## src/rtl/ins_loader.sv

```systemverilog
// ins_loader: boot-time instruction-memory writer.
// Takes a byte stream (header N, then N three-byte words, MSB first),
// writes each assembled word at consecutive fetch addresses, and holds
// the CPU in stall until the image is complete.
// Optional feature macro: INS_LOADER_CHECKSUM_EN adds a trailing XOR
// checksum byte over the 3N payload bytes.
module ins_loader #(
  parameter int INS_W     = 21,
  parameter int ADDR_W    = 8,
  parameter int ADDR_STEP = 4,
  parameter int MAX_WORDS = 64
) (
  input  logic              clk,
  input  logic              rst,
  input  logic              start,
  input  logic [7:0]        byte_in,
  input  logic              byte_valid,
  output logic              byte_ready,
  output logic              ins_we,
  output logic [ADDR_W-1:0] ins_waddr,
  output logic [INS_W-1:0]  ins_wdata,
  output logic              cpu_hold,
  output logic              done,
  output logic              err,
  output logic [6:0]        word_count
);

  // Width of the field carried by the first byte of a word.
  localparam int HI_W = INS_W - 16;
  localparam logic [8:0] MAX_W9 = 9'(MAX_WORDS);
  localparam logic [ADDR_W-1:0] STEP = ADDR_W'(ADDR_STEP);

  typedef enum logic [3:0] {
    S_IDLE,
    S_HDR,
    S_B0,
    S_B1,
    S_B2,
    S_WRITE,
`ifdef INS_LOADER_CHECKSUM_EN
    S_CSUM,
`endif
    S_DONE,
    S_ERR
  } state_t;

  state_t            state_reg, state_next;
  logic [7:0]        n_reg;
  logic [ADDR_W-1:0] addr_reg;
  logic [ADDR_W-1:0] waddr_reg;
  logic [INS_W-1:0]  wdata_reg;
  logic [HI_W-1:0]   hi_reg;
  logic [7:0]        mid_reg;
  logic [6:0]        count_reg;
  logic [6:0]        count_inc;
  logic              accept;
  logic              load_start;
  logic              hdr_bad;
  logic              last_word;

  assign accept     = byte_valid && byte_ready;
  assign load_start = start && (state_reg == S_IDLE || state_reg == S_DONE || state_reg == S_ERR);
  assign hdr_bad    = (byte_in == 8'd0) || ({1'b0, byte_in} > MAX_W9);
  assign count_inc  = count_reg + 7'd1;
  assign last_word  = ({1'b0, count_inc} == n_reg);

`ifdef INS_LOADER_CHECKSUM_EN
  logic [7:0] csum_reg;

  // Running XOR of payload bytes; the header is not included.
  always_ff @(posedge clk) begin
    if (rst || load_start) begin
      csum_reg <= 8'd0;
    end else if (accept && (state_reg == S_B0 || state_reg == S_B1 || state_reg == S_B2)) begin
      csum_reg <= csum_reg ^ byte_in;
    end
  end
`endif

  // Next-state logic and stream back-pressure.
  always_comb begin
    state_next = state_reg;
    byte_ready = 1'b0;
    case (state_reg)
      S_IDLE: if (start) state_next = S_HDR;
      S_HDR: begin
        byte_ready = 1'b1;
        if (byte_valid) state_next = hdr_bad ? S_ERR : S_B0;
      end
      S_B0: begin
        byte_ready = 1'b1;
        // Unused upper bits must be zero; the bad byte is still consumed.
        if (byte_valid) state_next = (byte_in[7:HI_W] != '0) ? S_ERR : S_B1;
      end
      S_B1: begin
        byte_ready = 1'b1;
        if (byte_valid) state_next = S_B2;
      end
      S_B2: begin
        byte_ready = 1'b1;
        if (byte_valid) state_next = S_WRITE;
      end
      S_WRITE: begin
`ifdef INS_LOADER_CHECKSUM_EN
        state_next = last_word ? S_CSUM : S_B0;
`else
        state_next = last_word ? S_DONE : S_B0;
`endif
      end
`ifdef INS_LOADER_CHECKSUM_EN
      S_CSUM: begin
        byte_ready = 1'b1;
        if (byte_valid) state_next = (byte_in == csum_reg) ? S_DONE : S_ERR;
      end
`endif
      S_DONE:  if (start) state_next = S_HDR;
      S_ERR:   if (start) state_next = S_HDR;
      default: state_next = S_IDLE;
    endcase
  end

  // State, word assembly, write address and count.
  always_ff @(posedge clk) begin
    if (rst) begin
      state_reg <= S_IDLE;
      n_reg     <= 8'd0;
      addr_reg  <= '0;
      waddr_reg <= '0;
      wdata_reg <= '0;
      hi_reg    <= '0;
      mid_reg   <= 8'd0;
      count_reg <= 7'd0;
    end else begin
      state_reg <= state_next;
      if (load_start) begin
        addr_reg  <= '0;
        waddr_reg <= '0;
        count_reg <= 7'd0;
      end
      if (accept) begin
        case (state_reg)
          S_HDR: n_reg   <= byte_in;
          S_B0:  hi_reg  <= byte_in[HI_W-1:0];
          S_B1:  mid_reg <= byte_in;
          S_B2: begin
            // Output registers load together so they stay put between writes.
            wdata_reg <= {hi_reg, mid_reg, byte_in};
            waddr_reg <= addr_reg;
          end
          default: ;
        endcase
      end
      if (state_reg == S_WRITE) begin
        addr_reg  <= addr_reg + STEP;
        count_reg <= count_inc;
      end
    end
  end

  assign ins_we     = (state_reg == S_WRITE);
  assign ins_waddr  = waddr_reg;
  assign ins_wdata  = wdata_reg;
  assign cpu_hold   = !(state_reg == S_IDLE || state_reg == S_DONE);
  assign done       = (state_reg == S_DONE);
  assign err        = (state_reg == S_ERR);
  assign word_count = count_reg;

endmodule

```

## config.mk

```make
export PLATFORM = ihp-sg13g2
export DESIGN_NAME = ins_loader
export DESIGN_NICKNAME = d
export VERILOG_FILES = /design/src/rtl/ins_loader.sv
export SDC_FILE = /design/constraint.sdc
export NUM_CORES = 1
export LEC_CHECK = 0
export BUFFER_PORTS_ARGS = -buffer_cell sg13g2_buf_2
export CAP_MARGIN = 20
export CORE_MARGIN = 24
export CORE_UTILIZATION = 57
export DETAILED_ROUTE_END_ITERATION = 8
export PLACE_DENSITY = 0.9
export SLEW_MARGIN = 10
export SYNTH_ARGS = -nofsm -noshare
export SYNTH_HDL_FRONTEND = slang
export SYNTH_SLANG_ARGS = --single-unit
export TNS_END_PERCENT = 20
```

## constraint.sdc

```tcl
create_clock -name clk -period 1.5 [get_ports clk]
set_input_delay 0.225 -clock clk [delete_from_list [all_inputs] [get_ports clk]]
set_output_delay 0.225 -clock clk [all_outputs]
set_load 0.02 [all_outputs]
```

# Yosys cells after proc, flatten, opt, wreduce, memory -nomap -nowiden
# Index checks and enable logic that the tools add are counted.
[word_totals] regBits=69 in_bits=12 output_inout_bits=41 word_cells=58
[op_classes] n_addsub=2 n_lt_le_gt_ge=1 eq_ne=13 n_mux=17 reduce_logical=17
[op_table] op="$mux W8" count=5
[op_table] op="$pmux W4 S6" count=1
[op_table] op="$mux W4" count=5
[op_table] op="$eq A4 B3 Y1 const B" count=4
[op_table] op="$mux W7" count=2
[op_table] op="$mux W3" count=3
[op_table] op="$add A8 B3 Y8 const B" count=1
[op_table] op="$eq A4 B2 Y1 const B" count=2
[op_table] op="$eq A7 B8 Y1" count=1
[op_table] op="$gt A8 B7 Y1 const B" count=1
[op_table] op="$logic_not A8 Y1" count=1
[op_table] op="$ne A2 B2 Y1 const B" count=4
[op_table] op="$reduce_and A2 Y1" count=4
[op_table] op="$add A7 B1 Y7 const B" count=1
[op_table] op="$reduce_and A5 Y1" count=1
[op_table] op="$eq A4 B1 Y1 const B" count=1
[op_table] op="$logic_not A4 Y1" count=1
[op_table] op="$reduce_or A4 Y1" count=1
[op_table] op="$logic_or A1 B1 Y1" count=3
[op_table] op="$reduce_bool A3 Y1" count=1
[op_table] op="$reduce_or A3 Y1" count=1
[op_table] op="$logic_and A1 B1 Y1" count=2
[op_table] op="$ne A2 B1 Y1 const B" count=1
[op_table] op="$reduce_bool A2 Y1" count=1
[op_table] op="other kinds (2)" count=2

# Depth between registers and ports, before layout
# Gate-level depths: netlist (run 1).
[logic_depth] ltp_word=7 mapped_depth=8

# Worst setup path after synthesis (run 1)
# No wires, ideal clock.
[synth_timing] path_kind="register -> register" startpoint="register count_reg[0] (netlist: word_count[0])" endpoint="register state_reg[2]" arrival_time_ps=1084 required_ps=1372 slack_ps=289 stages_incl_launch_ff=8 n_path_buf=1 cell_sequence="dfrbpq_1 > buf_8 > and2_2 > and2_2 > and4_1 > xnor2_1 > nand4_1 > o21ai_1"
[synth_between] elab_chain_cells=4
[synth_rtl] item="start: declaration" line_no="54" source="logic [6:0] count_reg;"
[synth_rtl] item="start signal: assignment" line_no="155" source="count_reg <= count_inc;"
[synth_rtl] item="$add A7 B1 Y7" line_no="64" source="assign count_inc = count_reg + 7'd1;"
[synth_rtl] item="$eq A7 B8 Y1" line_no="65" source="assign last_word = ({1'b0, count_inc} == n_reg);"
[synth_rtl] item="$mux W3" line_no="107" source="state_next = last_word ? S_DONE : S_B0;"
[synth_rtl] item="$pmux W4 S6" line_no="84" source="case (state_reg)"
[synth_rtl] item="end signal: assignment" line_no="134" source="state_reg <= state_next;"
[synth_rtl] item="end: declaration" line_no="47" source="state_t state_reg, state_next;"
# No other way between the ends.
# A chain may end at the register's enable or synchronous reset.

# Worst setup path after layout (run 1)
[layout_timing] startpoint="register state_reg[0]" endpoint="output port ins_we"
[layout_between] elab_chain_cells=1
[layout_rtl] item="$eq A4 B3 Y1" line_no="160" source="assign ins_we = (state_reg == S_WRITE);"
[layout_rtl] item="end: declaration" line_no="19" source="output logic ins_we,"
# No other way between the ends.

==> impl_metrics.env, run 1 <==
export IMPL_hold_ws_ps=73.70
export IMPL_path_class="reg2out"
export IMPL_drv_cap=0
export IMPL_tritoncts="built"
export IMPL_worstPathRequired_ps=1270
export IMPL_whs_endpoint="ins_wdata[20]$_SDFFE_PP0P_"
export IMPL_place_ws_ps=231.9
export IMPL_grt_pass1_vias=2986
export IMPL_drv_fanout=1
export IMPL_vias=2965
export IMPL_clock_path_buffers=2
export IMPL_crit_fanout=8
export IMPL_total_power_mw=4.788
export IMPL_slew_violations=0
export IMPL_final_common_cell="nand2_1"
export IMPL_worstReg2RegEnd="state_reg[2]$_SDFFE_PP0P_"
export IMPL_hold_viol=0
export IMPL_viasPerCell=5.584
export IMPL_outcome="finished with violations"
export IMPL_diodes=0
export IMPL_drt_initial_drc_count=223
export IMPL_gp_congestion=0.5056
export IMPL_hold_buffers=0
export IMPL_powerDensity_nw_per_um2=643.5
export IMPL_finClkSkew_ps=3.644
export IMPL_start_util_pct=59.71
export IMPL_first_pass_iters=4
export IMPL_antenna_found_initial=0
export IMPL_die_area_um2=22680
export IMPL_r2r_start="word_count[0]$_SDFFE_PP0P_"
export IMPL_drc=0
export IMPL_nFillCells=455
export IMPL_timing_final_ws_setup_ps=100.4
export IMPL_clock_root_buffer="buf_4"
export IMPL_critPathLaunchType="register"
export IMPL_design_area_um2=7441
export IMPL_path_cells="nor2b_2 -> nand2_2 -> inv_4 -> buf_1 -> buf_2"
export IMPL_synth_cell_types=29
export IMPL_largest_reg_flops=21
export IMPL_syn_to_final_growth_pct=24.01
export IMPL_ys_warn_count=1
export IMPL_synth_ff_latch_count=66
export IMPL_routed_wl_um=11800
export IMPL_cts_buffers=17
export IMPL_irDropWorstVdd_uv=5323
export IMPL_rsz0062_at_grt="no"
export IMPL_final_cell_mix="93 x nand2_1, 66 x dfrbpq_1, 66 x tiehi, 60 x a21oi_1, 56 x buf_2"
export IMPL_fin_nets=531
export IMPL_nWellTaps=0
export IMPL_dpl_cell_area_um2=6960
export IMPL_cp_arrival_ps=1170
export IMPL_syn_inst=373
export IMPL_clkTransAtPathRegs_ps=30
export IMPL_synth_avg_cell_area_um2=16.09
export IMPL_tightest_slew_ps=334.7
export IMPL_final_core_util_pct=74.05
export IMPL_end_kind="primary output"
export IMPL_ant_nets=0
export IMPL_final_layout_size_suffix_gt1_share_pct=15.44
export IMPL_die_x_um=150.6
export IMPL_synth_area_um2=6000
export IMPL_hp_start="rst"
export IMPL_pin_count=53
export IMPL_htreeDepth=4
export IMPL_min_period_ps=1400
export IMPL_core_um2=10050
export IMPL_hpwlAfterDp_um=8986
export IMPL_hold_path_class="in2reg"
export IMPL_track_usage_pct=7.427
export IMPL_finalCritPeriodShare_pct=93.31
export IMPL_cts_sinks=66
export IMPL_setup_tns_ps=0
export IMPL_die_y_um=150.6
export IMPL_grt_start_max_net_pins=17
export IMPL_holdPathStages=2
export IMPL_relSlewSlack_pct=86.65
export IMPL_critPathMaxStageDelay_ps=240
export IMPL_cp_slowest_cell="dfrbpq_1"
export IMPL_dp_cells=499
export IMPL_fmax_ghz=0.7145
export IMPL_violations="fanout limit"
export IMPL_grt_first_pass_wirelength_um=18680
export IMPL_drt_wirelength_per_cell_um=22.21
export IMPL_io_buffers=52
export IMPL_final_instance_count_excl_fill=531
export IMPL_overflow=0
export IMPL_setup_viol=0
export IMPL_fp_row_count=26
export IMPL_insertion_delay_ps=340
export IMPL_leakage_nw=202.2
export IMPL_reg2reg_depth=7
export IMPL_r2r_slack_ps=210
export IMPL_seq_area_frac_synth_pct=53.89
## power breakdown
part           switching [mW]  internal (mW)  total, mW
clock                   0.522          0.831       1.35
combinational           0.535          0.300      0.834
sequential             0.0676           2.53       2.60
total                    1.12           3.66       4.79
## metal layers
metal   global-route usage (%)  vias up  routed length [um]
Metal3                   10.60      118                4781
Metal1                       -     1548                   -
Metal2                   20.26     1294                6432
Metal4                       0        5                 553
Metal5                       0        -                  28
## worst max-delay path by stage
stage | startpoint | endpoint | slack (ps) | cells past startpoint
after CTS | state_reg[0]$_SDFFE_PP0P_ | ins_we | 10 | 5
after global placement | word_count[1]$_SDFFE_PP0P_ | state_reg[2]$_SDFFE_PP0P_ | 290 | 6
after detailed placement | word_count[0]$_SDFFE_PP0P_ | state_reg[2]$_SDFFE_PP0P_ | 230 | 7
after floorplan | word_count[0]$_SDFFE_PP0P_ | state_reg[2]$_SDFFE_PP0P_ | 290 | 7
final | state_reg[0]$_SDFFE_PP0P_ | ins_we | 100 | 5
after global routing | state_reg[0]$_SDFFE_PP0P_ | ins_we | 8 | 5
## cell type report
type	count	area (um2)	share of cell area, %
sequential	66	3233	43.45
multi-input combinational	275	2480	33.33
timing repair buffer	83	720.3	9.681
tie	66	479.0	6.437
clock buffer	17	391.9	5.267
clock inverter	14	76.20	1.024
inverter	10	59.88	0.8047
## worst max-delay path, delay by kind of cell, from the launching register on
| kind | cells | cell delay [ps] |
|---|---|---|
| DFF | 1 | 240 |
| buffers and inverters | 3 | 290 |
| and+or+nand+nor | 2 | 310 |
## synthesized netlist by cell type (all sizes together)
cell,count,area [um2]
a21o,4,50.80
a21oi,60,544.3
a22oi,4,43.39
and2,6,58.06
and4,1,14.52
buf,21,225.0
dfrbpq,66,3233
inv,10,54.43
mux2,6,108.9
nand2,94,685.8
nand2b,10,90.72
nand3,12,108.9
nand3b,7,88.91
nand4,3,32.66
nor2,24,177.8
nor2b,2,21.77
nor3,8,87.09
nor4,5,54.43
o21ai,20,181.4
tiehi,1,7.258
xnor2,4,58.06
xor2,5,72.58
## cell families after synthesis
logic type                after synthesis  share of synthesized area [%]
DFF                                    66                          53.89
and+or+nand+nor                       172                          23.68
other                                   1                         0.1210
muxes                                   6                          1.814
AOI/OAI and AO/OA                      88                          13.67
xor gates and xnor gates                9                          2.177
buffers and inverters                  31                          4.657
## repair_timing
action	in CTS	in global routing
setup endpoints to repair	1	1
setup buffers	0	1
gates resized for setup	1	1
(Power assumes the default switching activity.)
==> run 2: changes to the inputs <==
Settings changed: CORE_MARGIN 24 to 20.
==> run 2 against run 1 <==
The flow still finishes with violations (fanout limit). Sequential power is essentially flat. Cell area shrank 0.22%. Global-route usage grew 0.43 points. First-iteration DRC count shrank 31%. Flip-flop and latch count is the same. Total power shrank 0.48%. Critical path type unchanged. Highest routed layer is now Metal4.
==> impl_metrics.env, run 2 (same netlist as run 1, synthesis figures left out) <==
export IMPL_outcome="finished with violations"
export IMPL_violations="fanout limit"
export IMPL_io_buffers=52
export IMPL_largest_reg_flops=21
export IMPL_combPwrFrac_pct=17.4
export IMPL_tritoncts="built"
export IMPL_antenna_found_initial=0
export IMPL_syn_to_final_growth_pct=23.74
export IMPL_leakage_nw=204.1
export IMPL_viasPerCell=5.523
export IMPL_final_cell_mix="93 x nand2_1, 66 x dfrbpq_1, 66 x tiehi, 60 x a21oi_1, 54 x buf_2"
export IMPL_seq_power_share_pct=54.5
export IMPL_cts_buffers=17
export IMPL_final_instance_count_excl_fill=532
export IMPL_die_x_um=142.6
export IMPL_drt_wirelength_per_cell_um=20.93
export IMPL_critPathLaunchType="register"
export IMPL_die_area_um2=20330
export IMPL_cp_arrival_ps=1160
export IMPL_htreeDepth=4
export IMPL_start_util_pct=59.71
export IMPL_cts_sinks=66
export IMPL_drv_cap=0
export IMPL_pin_count=53
export IMPL_rsz0062_at_grt="no"
export IMPL_final_layout_size_suffix_gt1_share_pct=14.85
export IMPL_setup_tns_ps=0
export IMPL_core_um2=10050
export IMPL_drv_fanout=1
export IMPL_vias=2938
export IMPL_path_class="reg2out"
export IMPL_slew_violations=0
export IMPL_p_switching_mw=1.105
export IMPL_nWellTaps=0
export IMPL_grt_pass1_vias=2974
export IMPL_swShare_pct=23.18
export IMPL_overflow=0
export IMPL_p_int_mw=3.660
export IMPL_tightest_slew_ps=350.2
export IMPL_grt_start_max_net_pins=17
export IMPL_hold_path_class="in2reg"
export IMPL_dp_cells=500
export IMPL_clkTransAtPathRegs_ps=30
export IMPL_gp_congestion=0.5058
export IMPL_total_power_mw=4.765
export IMPL_first_pass_iters=4
export IMPL_hpwlAfterDp_um=8654
export IMPL_final_common_cell="nand2_1"
export IMPL_insertion_delay_ps=340
export IMPL_fmax_ghz=0.7215
export IMPL_drt_initial_drc_count=154
export IMPL_grt_first_pass_wirelength_um=17860
export IMPL_fin_nets=532
export IMPL_min_period_ps=1386
export IMPL_drc=0
export IMPL_worstPathRequired_ps=1270
export IMPL_powerDensity_nw_per_um2=641.8
export IMPL_ant_nets=0
export IMPL_fp_row_count=26
export IMPL_relSlewSlack_pct=86.03
export IMPL_irDropWorstVdd_uv=5744
export IMPL_setup_viol=0
export IMPL_hold_viol=0
export IMPL_clock_path_buffers=2
export IMPL_diodes=0
export IMPL_die_y_um=142.6
export IMPL_end_kind="primary output"
export IMPL_finalCritPeriodShare_pct=92.40
export IMPL_crit_fanout=8
export IMPL_final_core_util_pct=73.89
export IMPL_track_usage_pct=7.859
export IMPL_clock_root_buffer="buf_4"
export IMPL_clkPwrFrac_pct=28.1
export IMPL_routed_wl_um=11140
export IMPL_finClkSkew_ps=8.968
-- run 2: area by class of cell --
class | count | area [um2]
tie | 66 | 479.0
fill | 461 | 2624
clock buffer | 17 | 391.9
sequential | 66 | 3233
multi-input combinational | 275 | 2480
inverter | 10 | 56.25
clock inverter | 14 | 76.20
timing repair buffer | 84 | 707.6
-- run 2: power groups by stage --
stage               combinational (mW)  sequential [mW]  clock, mW
floorplan                        0.617             2.61          0
global placement                 0.777             2.62          0
detailed placement               0.809             2.62          0
CTS                              0.821             2.59       1.37
global route                     0.912             2.60       1.44
finish                           0.829             2.60       1.34
-- run 2: worst paths after layout --
| check | startpoint | endpoint | slack [ps] | depth (start not counted) |
|---|---|---|---|---|
| setup / recovery | state_reg[2]$_SDFFE_PP0P_ | ins_we | 110 | 5 |
| hold / removal | rst | ins_wdata[10]$_SDFFE_PP0P_ | 40 | 2 |
| setup reg to reg | word_count[0]$_SDFFE_PP0P_ | state_reg[2]$_SDFFE_PP0P_ | 200 | 7 |
| hold reg to reg | ins_waddr[0]$_SDFF_PP0_ | ins_waddr[0]$_SDFF_PP0_ | 280 | 1 |
-- run 2: metal layers --
| metal | up-vias | routed length (um) | track usage [%] | share of wire (%) |
|---|---|---|---|---|
| Metal1 | 1546 | - | - | - |
| Metal2 | 1303 | 6113 | 20.97 | 55 |
| Metal3 | 89 | 4494 | 11.63 | 40 |
| Metal4 | 0 | 527 | 0 | 4.7 |
| Metal5 | - | 0 | 0 | 0 |
-- run 2: timing repair --
action,CTS,global route
endpoints found under the setup margin,1,1
setup buffers,1,0
hold buffers,0,0
gates resized for setup,0,1
-- run 2: through the flow --
step                      instance area (um2)  hold slack [ps]  setup slack (ps)
after floorplan                          6472            273.3             288.6
after global placement                   6947            263.6             279.8
after detailed placement                 6947            264.3             240.2
after CTS                                7423            28.67             56.89
after global routing                     7425            22.55             7.137
final                                    7425            42.58             114.0
-- run 2: worst max-delay path: stages (launching register included) --
cell and delay (ps):
dfrbpq_1 210, buf_1 180, nand2_2 110, inv_2 100, buf_1 110, buf_2 110
